<file path="config.mk">
export PLATFORM = asap7
export DESIGN_NAME = cronometro_param
export DESIGN_NICKNAME = d
export VERILOG_FILES = /design/src/rtl/cronometro_param.sv
export SDC_FILE = /design/constraint.sdc
export NUM_CORES = 1
export LEC_CHECK = 0
export BUFFER_PORTS_ARGS = -buffer_cell BUFx2_ASAP7_75t_R
export CORE_MARGIN = 1.2
export CORE_UTILIZATION = 60
export CORNER = BC
export DETAILED_ROUTE_END_ITERATION = 16
export PLACE_DENSITY = 0.84
export RECOVER_POWER = 100
export SYNTH_ARGS = -nofsm -noshare
export SYNTH_HDL_FRONTEND = slang
export SYNTH_SLANG_ARGS = --single-unit
</file>
<file path="constraint.sdc">
# times in ps, capacitances in fF
create_clock -name clk -period 480 [get_ports clk]
set_input_delay 72 -clock clk [delete_from_list [all_inputs] [get_ports clk]]
set_output_delay 72 -clock clk [all_outputs]
set_load 5 [all_outputs]
</file>
<file path="src/rtl/cronometro_param.sv">
// cronometro_param: parametrised time-of-day / stopwatch counter.
// Produces the 11-slot BCD digit bus (HH:MM:SS.CC with separator codes)
// for the 7-segment multiplexer, with prescaler, run/stop, clear, preset
// load and a lap function that freezes the display on a captured time.
module cronometro_param #(
    parameter int unsigned CLK_PER_CS = 100,
    parameter int unsigned HOUR_MAX   = 23,
    parameter logic [3:0]  SEP_CODE   = 4'd10
) (
    input  logic        clk,
    input  logic        rst_n,
    input  logic        run,
    input  logic        clear,
    input  logic        load,
    input  logic [6:0]  load_h,
    input  logic [5:0]  load_m,
    input  logic [5:0]  load_s,
    input  logic        lap,
    output logic [43:0] num_data,
    output logic        lap_active,
    output logic        cs_tick,
    output logic        day_wrap
);

    localparam int unsigned PW = $clog2(CLK_PER_CS);
    localparam logic [PW-1:0] PRESC_LAST = PW'(CLK_PER_CS - 1);
    localparam logic [6:0] HOUR_LAST = 7'(HOUR_MAX);
    localparam logic [6:0] CS_LAST = 7'd99;
    localparam logic [5:0] SM_LAST = 6'd59;

    // Live time registers
    logic [PW-1:0] presc;
    logic [6:0]    cs;
    logic [5:0]    sec;
    logic [5:0]    mins;
    logic [6:0]    hs;

    // Lap (frozen) copies of the live time
    logic [6:0]    l_cs;
    logic [5:0]    l_sec;
    logic [5:0]    l_mins;
    logic [6:0]    l_hs;

    // Carry-chain terminal detections
    logic          cs_last;
    logic          sec_last;
    logic          min_last;
    logic          hs_last;

    // Clamped preset values
    logic [6:0]    hs_preset;
    logic [5:0]    min_preset;
    logic [5:0]    sec_preset;

    // Display source after lap selection
    logic [6:0]    d_cs;
    logic [6:0]    d_sec;
    logic [6:0]    d_min;
    logic [6:0]    d_hs;

    // Tens digit of a 0..99 value
    function automatic logic [3:0] tens_of(input logic [6:0] v);
        logic [6:0] q;
        q = v / 7'd10;
        return q[3:0];
    endfunction

    // Units digit of a 0..99 value
    function automatic logic [3:0] units_of(input logic [6:0] v);
        logic [6:0] r;
        r = v % 7'd10;
        return r[3:0];
    endfunction

    // Terminal-count flags, hundredth strobe and end-of-day strobe; clear and
    // load suppress the strobes because they override the advance on this edge
    always_comb begin
        cs_last  = (cs == CS_LAST);
        sec_last = (sec == SM_LAST);
        min_last = (mins == SM_LAST);
        hs_last  = (hs == HOUR_LAST);
        cs_tick  = run & ~clear & ~load & (presc == PRESC_LAST);
        day_wrap = cs_tick & cs_last & sec_last & min_last & hs_last;
    end

    // Preset values saturate at the largest legal value of each field
    always_comb begin
        hs_preset  = (load_h > HOUR_LAST) ? HOUR_LAST : load_h;
        min_preset = (load_m > SM_LAST) ? SM_LAST : load_m;
        sec_preset = (load_s > SM_LAST) ? SM_LAST : load_s;
    end

    // Prescaler: counts clock cycles within one hundredth; holds while stopped
    // so a resumed run finishes the interrupted hundredth without phase loss
    always_ff @(posedge clk or negedge rst_n) begin
        if (!rst_n) begin
            presc <= '0;
        end else if (clear || load) begin
            presc <= '0;
        end else if (run) begin
            if (presc == PRESC_LAST) begin
                presc <= '0;
            end else begin
                presc <= presc + 1'b1;
            end
        end
    end

    // Live time: clear beats load beats counting; carries ripple cs->sec->min->hs
    always_ff @(posedge clk or negedge rst_n) begin
        if (!rst_n) begin
            cs   <= '0;
            sec  <= '0;
            mins <= '0;
            hs   <= '0;
        end else if (clear) begin
            cs   <= '0;
            sec  <= '0;
            mins <= '0;
            hs   <= '0;
        end else if (load) begin
            cs   <= '0;
            sec  <= sec_preset;
            mins <= min_preset;
            hs   <= hs_preset;
        end else if (cs_tick) begin
            if (!cs_last) begin
                cs <= cs + 7'd1;
            end else begin
                cs <= '0;
                if (!sec_last) begin
                    sec <= sec + 6'd1;
                end else begin
                    sec <= '0;
                    if (!min_last) begin
                        mins <= mins + 6'd1;
                    end else begin
                        mins <= '0;
                        hs   <= hs_last ? 7'd0 : hs + 7'd1;
                    end
                end
            end
        end
    end

    // Lap toggle: first pulse snapshots the pre-edge live time and freezes the
    // display, second pulse releases it; clear cancels everything
    always_ff @(posedge clk or negedge rst_n) begin
        if (!rst_n) begin
            lap_active <= 1'b0;
            l_cs       <= '0;
            l_sec      <= '0;
            l_mins     <= '0;
            l_hs       <= '0;
        end else if (clear) begin
            lap_active <= 1'b0;
            l_cs       <= '0;
            l_sec      <= '0;
            l_mins     <= '0;
            l_hs       <= '0;
        end else if (lap) begin
            if (lap_active) begin
                lap_active <= 1'b0;
            end else begin
                lap_active <= 1'b1;
                l_cs       <= cs;
                l_sec      <= sec;
                l_mins     <= mins;
                l_hs       <= hs;
            end
        end
    end

    // Select the frozen copy or the live time for display
    always_comb begin
        d_cs  = lap_active ? l_cs : cs;
        d_sec = lap_active ? {1'b0, l_sec} : {1'b0, sec};
        d_min = lap_active ? {1'b0, l_mins} : {1'b0, mins};
        d_hs  = lap_active ? l_hs : hs;
    end

    // Pack digits into slots; slot 0 (hours tens) sits in the low nibble
    always_comb begin
        num_data = {units_of(d_cs),  tens_of(d_cs),  SEP_CODE,
                    units_of(d_sec), tens_of(d_sec), SEP_CODE,
                    units_of(d_min), tens_of(d_min), SEP_CODE,
                    units_of(d_hs),  tens_of(d_hs)};
    end

endmodule

</file>
Yosys cells after proc, flatten, opt, wreduce, memory -nomap -nowiden
Cells that the tools add are included.
{"block": "op_classes", "addsub": 5, "multipliers": 0, "div": 8, "order_cmp": 3, "n_eq_ne": 6, "shifts": 0, "muxes": 45, "n_bitwise": 9, "reduce_logical": 11}
{"operator": "2-to-1 mux 7 bit", "n": 21}
{"operator": "2-to-1 mux 6 bit", "n": 21}
{"operator": "divider 7 x 4 -> 7 bit (second input constant)", "n": 4}
{"operator": "modulo 7 x 4 -> 7 bit (second input constant)", "n": 4}
{"operator": "adder 7 x 1 -> 7 bit (second input constant)", "n": 3}
{"operator": "equality test 7 bit (second input constant)", "n": 2}
{"operator": "adder 6 x 1 -> 6 bit (second input constant)", "n": 2}
{"operator": "equality test 6 bit (second input constant)", "n": 2}
{"operator": "> comparator 6 bit (second input constant)", "n": 2}
{"operator": "nonzero test 3 bit", "n": 4}
{"operator": "bitwise AND 1 bit", "n": 7}
{"operator": "equality test 7 x 5 -> 1 bit (second input constant)", "n": 1}
{"operator": "> comparator 7 x 5 -> 1 bit (second input constant)", "n": 1}
{"operator": "AND reduction 2 bit", "n": 2}
{"operator": "AND reduction 4 bit", "n": 1}
{"operator": "nonzero test 2 bit", "n": 2}
{"operator": "2-to-1 mux 1 bit", "n": 3}
{"operator": "AND reduction 3 bit", "n": 1}
{"operator": "inequality test 2 bit (second input constant)", "n": 1}
{"operator": "NOT 1 bit", "n": 2}
{"operator": "logical OR 1 bit", "n": 1}
{"block": "totals", "register_bits": 60, "latchBits": 0, "ram_bits": 0, "romBits": 0, "input_bits": 25, "wordCells": 97, "memories": 0}

Depth between registers and ports, before layout
Gate-level depths: netlist (run 1).
{"block": "logic_depth", "word_depth": 8, "mapped_depth": 8, "ltp_nobuf": 6}

Least setup slack after synthesis (run 1)
OpenSTA, ideal clock, no wires.
{"block": "synth_path", "path_kind": "register to output", "from": "reg lap_active", "to": "out num_data[5]", "t_arrival_ps": 242.1, "t_required_ps": 408.0, "slack_ps": 165.9, "path_stages_with_launch": 8, "path_buffers": 1, "cell_sequence": "DFFASRHQNx1 -> INVx2 -> BUFx6f -> AOI21x1 -> MAJx2 -> AO222x2 -> OR4x2 -> XNOR2x1"}
{"block": "synth_via", "elab_chain_len": 2}
{"element": "start: declaration", "line_no": "20", "text": "output logic lap_active,"}
{"element": "start signal: assignment", "line_no": "150", "text": "lap_active <= 1'b0;"}
{"element": "start signal: assignment", "line_no": "156", "text": "lap_active <= 1'b0;"}
{"element": "start signal: assignment", "line_no": "163", "text": "lap_active <= 1'b0;"}
{"element": "2-to-1 mux 7 bit"}
{"element": "modulo 7 x 4 -> 7 bit", "line_no": "71", "text": "r = v % 7'd10;"}
{"element": "end: declaration", "line_no": "19", "text": "output logic [43:0] num_data,"}
No other way between the ends.

Worst setup path after layout (run 1)
{"block": "layout_path", "from": "reg lap_active", "to": "out num_data[41]"}
Same word-level chain as after synthesis.

==> impl_metrics.toml, run 1 <==
[status]
status = "finished, final reports clean"

[floorplan]
pin_count = 72
fp.dieArea_sq_um = 187
num_rows = 41
die_h_um = 13.7
core_area_sq_um = 124
initial_core_util = 0.615
die_x_um = 13.7

[synth]
yosys-top-cells-area = "DFFASRHQNx1 30%, AND2x2 7.0%, AO21x1 5.1%"
yosysTopAreaCellShare = 0.297
ys_types = 43
syn_inst = 593
syn_avg_cell_area_sq_um = 0.129
synth-seq-cells = 60
yosys_warnings = 1
ys_seq_area_frac = 0.297
yosysTopAreaCell = "DFFASRHQNx1"
syn_area_sq_um = 76.5

[clock_tree]
ctsHoldBuffers = 0
cts.path.max_buffers = 2
htreeDepth = 3
path_clk_slew_ps = 15
cts_resized = 0
cts-root-buf = "BUFx4"
cts.sinks = 60
numCtsBuffers = 9
clock_latency_ps = 46
postCtsSetupBuffers = 0
tritoncts = "built"

[global_route]
grt_pass1_vias = 5444
grt_busiest_layer = "M2"
use_m4 = 0.0290
grt_overflow = 0
m2_usage = 0.229
grt_max_degree = 61
use_m3 = 0.191
grt_pass1_wl_um = 2520
grt_use_total = 0.0965

[setup_path]
critPathBufInv = 2
criticalPathCategory = "reg -> out"
r2r-end = "hs[5]$_DFFE_PN0P_"
reg2reg_depth = 6
startpoint_type = "register"
worstReg2RegStart = "presc[0]$_DFFE_PN0P_"
path_cells = "BUFx2 > AND2x2 > AOI21x1 > NOR3x1 > AO222x2 > OR4x2 > XNOR2x1 > BUFx2"
cp_slowest_cell = "AOI21x1"
cp_common_cell = "BUFx2"
ff2ff_setup_slack_ps = 188
max_stage_delay_ps = 47
crit_path_max_fanout = 25
worstPathArrival_ps = 350
endpoint_kind = "output port"
cp.required_ps = 408
cpLargestDelayFamily = "simple AND/OR/NAND/NOR gates"

[cells_and_area]
area_growth_pct = 10.1
diodes = 0
nets = 707
final_layout_size_suffix_gt1_frac = 0.361

[drt]
totalWireLength_um = 1500
drtIter0Drc = 165
vias_per_cell = 7.74
wl_per_cell_um = 1.96
drc = 0
route.vias.total = 5949
ant_nets = 0
dr.pass1.iters = 4

[timing]
max_freq_mhz = 2370
hold_ws_ps = 40.0
setup_viol = 0
grt_setup_unrepaired = "no"
setup_tns_ps = 0
finClkSkew_ps = 2.69
report.final.slew_viol_count = 0
period_needed_ps = 422
relSlewSlack = 0.346
finalHoldViolations = 0
finalCritPeriodShare = 0.878
worst_slew_pin_slew_ps = 209

[min_path]
hold_end = "l_mins[2]$_DFFE_PN0P_"
worstHoldStart = "l_mins[2]$_DFFE_PN0P_"
worstHoldPathCells = 1
hold_path_class = "reg -> reg"

[place]
dpl.hpwl_um = 1110
io_buffer_count = 57
gp_congestion = 0.535

[power]
ir_drop_mv = 5.22
p_leak_uw = 0.0442
power_density_mw_per_mm2 = 8000

[flow_run]
maxCapViolations = 0
placed cells by master, fill, tap and decap left out, types with 24 or more instances in the layout:
master / instances
OR3x1: 24
AO21x1: 45
INVx1: 31
BUFx2: 59
NAND2x1: 39
AOI21x1: 26
AND2x2: 61
OA211x2: 29
OA21x2: 29
DFFASRHQNx1: 60
TIEHIx1: 66
power breakdown:
group	internal (uW)	switching, uW
clock network	102	70.3
logic	155	193
registers	134	19.0
synthesized netlist by cell type, drive strengths merged:
library cell,instances
BUF,53
OA22,2
OR2,9
XOR2,3
AO221,5
AO222,2
OR3,24
AO32,18
OAI21,19
AO33,1
DFFASRHQN,60
MAJ,10
AND4,7
NAND3,3
AND5,1
OAI22,13
AND2,62
OA21,29
OA211,29
NOR3,5
XNOR2,20
AO21,47
NOR2,19
AOI211,7
OA31,2
AND3,22
TIELO,1
OR4,13
OR5,3
AOI21,26
INV,32
NAND2,39
AO22,6
TIEHI,1
area by class of cell:
type | instances | area, sq um
repair buffers | 59 | 4.30
well taps | 82 | 2.39
multi-input cells | 446 | 48.0
clock buffers | 14 | 1.91
flip-flops and latches | 60 | 22.7
tie cells | 74 | 3.24
fillers | 659 | 40.2
clock inverters | 2 | 0.146
inverters | 32 | 1.41
routing by layer:
| metal | wire [um] | vias up |
|---|---|---|
| M7 | 0 | - |
| M6 | 0 | 0 |
| M5 | 35 | 0 |
| M4 | 150 | 41 |
| M3 | 758 | 409 |
| M2 | 559 | 3267 |
| M1 | - | 2232 |
flip-flops by register name, summed over array words and instances (netlist names):
register / cells
l_mins: 6
mins: 6
l_hs: 7
hs: 7
l_sec: 6
sec: 6
cs: 7
lap_active: 1
l_cs: 7
presc: 7
how the worst max path moves through the flow:
stage	startpoint	end	cells after the start
finish	lap_active$_DFFE_PN0P_	num_data[41]	8
global route	lap_active$_DFFE_PN0P_	num_data[41]	8
CTS	lap_active$_DFFE_PN0P_	num_data[41]	7
detailed placement	lap_active$_DFFE_PN0P_	num_data[41]	7
global placement	lap_active$_DFFE_PN0P_	num_data[41]	7
floorplan	lap_active$_DFFE_PN0P_	num_data[5]	7
kinds of logic (layout without fill, tap and decap cells):
family	after synthesis	after routing	share of synthesized area
adders and majority gates	10	10	0.0172
buffers and inverters	85	107	0.0730
and+or+nand+nor	207	207	0.253
AOI/OAI and AO/OA	206	206	0.310
other	2	74	0.00114
xor gates and xnor gates	23	23	0.0486
DFF	60	60	0.297
worst register-to-register path, delay by kind of cell, from the launching register on:
kind / cells / stage delay [ps]
AO/OA/AOI/OAI: 3 / 110
AND/OR/NAND/NOR: 3 / 110
flip-flops: 1 / 58
stage by stage:
step	instances	setup WS [ps]	power, uW	utilization	instance area (sq um)
6_report	769	58.5	674	0.677	84.2
3_5_place_dp	753	113	503	0.661	82.2
2_1_floorplan	665	166	456	-	79.6
4_1_cts	769	61.9	674	0.677	84.2
5_1_grt	769	47.3	695	0.677	84.2
3_3_place_gp	753	121	498	0.661	82.2
No activity file was read; power rests on OpenSTA's default activity.
==> run 2, diff against run 1 <==
Settings changed: CELL_PAD_IN_SITES_DETAIL_PLACEMENT from default to 1, CELL_PAD_IN_SITES_GLOBAL_PLACEMENT from default to 1, CORE_UTILIZATION 60 to 47, PLACE_DENSITY 0.84 to 0.83.
Clock period 480 ps to 420 ps, I/O delays scaled along.
==> run 2 against run 1 <==
Compared with the run above: clock skew up 0.19 ps; core utilization down 14 points; via count shrank 1.1%; final cell count is 1.3% higher; register-to-register slack lost 61 ps; combinational power rose by 15%; flip-flop and latch count did not move.
==> impl_metrics.toml, run 2 (synthesis results as in run 1) <==
[status]
status = "finished, final reports clean"

[drt]
ant_nets = 0
drc = 0
wl_m3_um = 836
totalWireLength_um = 1670
m2_length_um = 651
wl_m4_um = 143
route.vias.total = 5882
vias_per_cell = 7.55
drtIter0Drc = 167
wl_per_cell_um = 2.14
dr.pass1.iters = 4

[place]
gp_congestion = 0.549
dpl.hpwl_um = 1250
io_buffer_count = 57
placement.cell_area_sq_um = 82.7

[floorplan]
fp.dieArea_sq_um = 230
pin_count = 72
initial_core_util = 0.485
core_area_sq_um = 158
die_h_um = 15.2
die_x_um = 15.2
num_rows = 46

[cells_and_area]
final_layout_size_suffix_gt1_frac = 0.361
final_cell_mix = "66 x TIEHIx1, 61 x AND2x2, 60 x DFFASRHQNx1, 59 x BUFx2, 45 x AO21x1"
area_growth_pct = 10.3
final_area_sq_um = 84.3
diodes = 0
final_common_cell = "TIEHIx1"
nets = 709

[clock_tree]
postCtsSetupBuffers = 0
tritoncts = "built"
cts-root-buf = "BUFx4"
cts.sinks = 60
clock_latency_ps = 46
cts_resized = 0
numCtsBuffers = 9
path_clk_slew_ps = 15
htreeDepth = 3
ctsHoldBuffers = 0
cts.path.max_buffers = 2

[timing]
setup_viol = 0
max_freq_mhz = 2480
finalCritPeriodShare = 0.961
relSlewSlack = 0.359
grt_setup_unrepaired = "no"
worst_slew_pin_slew_ps = 205
period_needed_ps = 404
report.final.slew_viol_count = 0
setup_tns_ps = 0
finClkSkew_ps = 2.89
finalHoldViolations = 0

[setup_path]
cp.required_ps = 357
worstReg2RegStart = "presc[0]$_DFFE_PN0P_"
startpoint = "lap_active$_DFFE_PN0P_"
crit_path_max_fanout = 26
path_cells = "INVx2 > AOI21x1 > NOR3x1 > AO222x2 > OR4x2 > XNOR2x1 > BUFx2"
max_stage_delay_ps = 63
endpoint_kind = "output port"
startpoint_type = "register"
worstPathArrival_ps = 341
cp_slowest_cell = "AOI21x1"
criticalPathCategory = "reg -> out"

[min_path]
hold_path_class = "in -> reg"
worstHoldStart = "run"

[global_route]
grt_use_total = 0.0882
grt_pass1_vias = 5591
grt_overflow = 0
grt_pass1_wl_um = 2690
grt_max_degree = 61

[power]
power_density_mw_per_mm2 = 8810
ir_drop_mv = 1.66
clkPwrFrac = 0.225
power.internal_uw = 423
power.net_switching_uw = 320
p_comb_frac = 0.540
switching_share = 0.431
p_leak_uw = 0.0441
p_seq_frac = 0.235

[flow_run]
maxCapViolations = 0
-- run 2: cell count changes in the layout (fill, tap and decap cells not counted) --
cell	delta
BUFx12	-1
BUFx3	+2
BUFx6f	+1
BUFx8	-1
INVx3	-1
-- run 2: per-stage QoR --
stage	total power (uW)	hold slack (ps)	cells	utilization	setup slack [ps]
finish	743	38.0	779	0.535	16.3
CTS	746	36.7	779	0.535	17.5
global placement	573	38.7	765	0.525	73.8
global route	770	35.2	779	0.535	4.78
detailed placement	579	38.9	765	0.525	69.5
floorplan	521	37.6	665	-	115
-- run 2: critical path: cells and delay by family, from the launching register on --
| kind | cells | cell delay (ps) |
|---|---|---|
| compound gates | 2 | 99 |
| xor+xnor | 1 | 16 |
| buf+inv | 2 | 56 |
| flops | 1 | 47 |
| simple gates | 2 | 69 |
-- run 2: final timing paths --
path | to | slack (ps) | cells after the start
min | presc[0]$_DFFE_PN0P_ | 38 | 2
max | num_data[41] | 16 | 7
min reg2reg | l_mins[2]$_DFFE_PN0P_ | 40 | 1
max reg2reg | hs[6]$_DFFE_PN0P_ | 128 | 6
max in group asynchronous | cs[3]$_DFFE_PN0P_ | 323 | 1
min in group asynchronous | l_sec[1]$_DFFE_PN0P_ | 53 | 1
-- run 2: routing by layer --
| layer | share of wire | global-route usage |
|---|---|---|
| M2 | 0.39 | 0.205 |
| M3 | 0.50 | 0.181 |
| M4 | 0.086 | 0.0205 |
| M5 | 0.021 | 0.0215 |
| M6 | 0 | 0 |
| M7 | 0 | 0 |
-- run 2: power groups by stage --
stage	logic (uW)	registers (uW)	clock network, uW
after floorplan	352	169	0
after global placement	396	177	0
after detailed placement	402	178	0
after CTS	402	174	170
after global routing	418	175	177
final	401	175	167
-- run 2: cell type report --
cell class              instances  area, sq um
clock inverters                 1       0.0729
inverters                      32         1.41
clock buffers                  13         1.57
repair buffers                 61         4.55
well taps                      92         2.68
fillers                      1176         73.3
multi-input cells             446         48.0
tie cells                      74         3.24
flip-flops and latches         60         22.7
==> run 3, diff against run 2 <==
==> constraint.sdc (replaced) <==
# times in ps, capacitances in fF
create_clock -name clk -period 420 [get_ports clk]
set_input_delay 84 -clock clk [delete_from_list [all_inputs] [get_ports clk]]
set_output_delay 84 -clock clk [all_outputs]
set_load 5 [all_outputs]
==> run 3 against run 2 <==
Compared with the run above: count of clock-buffer cells in the layout did not move; total power rose by 3.4%; final area rose by 1.2%; clock power rose by 12%; critical path depth rose by 2; first-iteration DRC count rose by 30%; non-clock buffer count rose by 8; sequential power barely moved; register-to-register slack improved by 37 ps; sequential share of layout area fell by 0.31 points; critical path type unchanged; critical endpoint unchanged; largest cell class unchanged; largest power group unchanged.
==> impl_metrics.toml, run 3 (synthesis results as in run 1) <==
[status]
status = "finished, final reports clean"

[timing]
finClkSkew_ps = 2.61
grt_setup_unrepaired = "no"
period_needed_ps = 407
max_freq_mhz = 2450
finalHoldViolations = 0
worst_slew_pin_slew_ps = 210
finalCritPeriodShare = 0.970
setup_tns_ps = 0
setup_slack_ps = 12.6
relSlewSlack = 0.343
report.final.slew_viol_count = 0
setup_viol = 0

[power]
p_comb_frac = 0.529
p_leak_uw = 0.0449
ir_drop_mv = 1.89
power.net_switching_uw = 327
p_seq_frac = 0.228
power_density_mw_per_mm2 = 9000
clkPwrFrac = 0.244
power.internal_uw = 441
switching_share = 0.426

[place]
dpl.hpwl_um = 1280
io_buffer_count = 57
place_inst = 769
dpl_worst_slack_ps = 49.9
gp_congestion = 0.548

[setup_path]
path_cells = "INVx2 > BUFx2 > AOI21x1 > BUFx3 > AND2x2 > AO222x2 > OR4x2 > XNOR2x1 > BUFx2"
cp.required_ps = 336
startpoint_type = "register"
endpoint_kind = "output port"
max_stage_delay_ps = 47
cp_common_cell = "BUFx2"
criticalPathCategory = "reg -> out"
worstPathArrival_ps = 323
crit_path_max_fanout = 16
cp_slowest_cell = "DFFASRHQNx1"

[global_route]
grt_pass1_wl_um = 2720
grt_use_total = 0.0890
grt_pass1_vias = 5713
grt_max_degree = 61
grt_overflow = 0

[flow_run]
maxCapViolations = 0

[clock_tree]
tritoncts = "built"
path_clk_slew_ps = 16
postCtsSetupBuffers = 4
ctsHoldBuffers = 0
cts.sinks = 60
cts-root-buf = "BUFx4"
cts_resized = 0
clock_latency_ps = 46
cts.path.max_buffers = 2
numCtsBuffers = 9
htreeDepth = 3

[cells_and_area]
final_layout_size_suffix_gt1_frac = 0.368
nets = 717
area_growth_pct = 11.6
layout.cells.non_filler = 788
diodes = 0
final_common_cell = "TIEHIx1"
final_cell_mix = "66 x TIEHIx1, 61 x AND2x2, 60 x DFFASRHQNx1, 59 x BUFx2, 46 x AO21x1"
fillers = 1152

[drt]
wl_per_cell_um = 2.14
wl_m3_um = 855
wl_m4_um = 132
ant_nets = 0
vias_per_cell = 7.45
dr.pass1.iters = 3
route.vias.total = 5867
drc = 0
totalWireLength_um = 1680
drtIter0Drc = 217
m2_length_um = 650

[floorplan]
initial_core_util = 0.485
core_area_sq_um = 158
fp.dieArea_sq_um = 230
die_h_um = 15.2
num_rows = 46
die_x_um = 15.2
pin_count = 72

[min_path]
hold_path_class = "reg -> reg"
## run 3: worst max-delay path: cells and delay by family, from the launching register on
family | cells | cell delay, ps
XOR/XNOR | 1 | 16
AO/OA/AOI/OAI | 2 | 44
AND/OR/NAND/NOR | 2 | 55
flip-flops | 1 | 47
buffers and inverters | 4 | 110
## run 3: path summary, 6_finish.rpt
path                                              from  slack, ps               endpoint  cells after the start
worst max-delay path            lap_active$_DFFE_PN0P_         13           num_data[41]                      9
worst min-delay path             l_mins[1]$_DFFE_PN0P_         39  l_mins[1]$_DFFE_PN0P_                      1
worst max register to register    presc[0]$_DFFE_PN0P_        165      hs[3]$_DFFE_PN0P_                      7
worst min register to register   l_mins[1]$_DFFE_PN0P_         39  l_mins[1]$_DFFE_PN0P_                      1
max in group asynchronous                        rst_n        302    l_cs[5]$_DFFE_PN0P_                      1
min in group asynchronous                        rst_n         76   l_sec[5]$_DFFE_PN0P_                      1
## run 3: cell type report
cell class / instances / area, sq um / area share
multi-input combinational: 446 / 48.0 / 0.563
clock buffer: 13 / 1.74 / 0.0203
sequential: 60 / 22.7 / 0.267
clock inverter: 2 / 0.175 / 0.00205
tap: 92 / 2.68 / 0.0314
timing repair buffer: 69 / 5.29 / 0.0620
inverter: 32 / 1.41 / 0.0166
tie: 74 / 3.24 / 0.0379
## run 3: per-stage QoR
stage	area, sq um	hold WS, ps	utilization	power [uW]
floorplan	79.6	37.6	-	521
finish	85.3	39.4	0.541	768
CTS	85.4	39.3	0.542	771
global placement	83.0	38.7	0.527	575
global route	85.3	40.4	0.541	795
detailed placement	83.0	38.8	0.527	582
## run 3: power by group through the flow
stage / Combinational, uW / Clock [uW] / Sequential (uW)
3_5_place_dp: 404 / 0 / 178
4_1_cts: 408 / 189 / 174
6_report: 406 / 187 / 175
5_1_grt: 423 / 197 / 176
2_1_floorplan: 352 / 0 / 169
3_3_place_gp: 397 / 0 / 177
## run 3: routing by layer
metal / share of wire / track usage / up-vias
M1: - / - / 2251
M2: 0.39 / 0.200 / 3317
M3: 0.51 / 0.184 / 257
M4: 0.078 / 0.0229 / 42
M5: 0.027 / 0.0244 / 0
M6: 0 / 0 / 0
M7: 0 / 0 / -
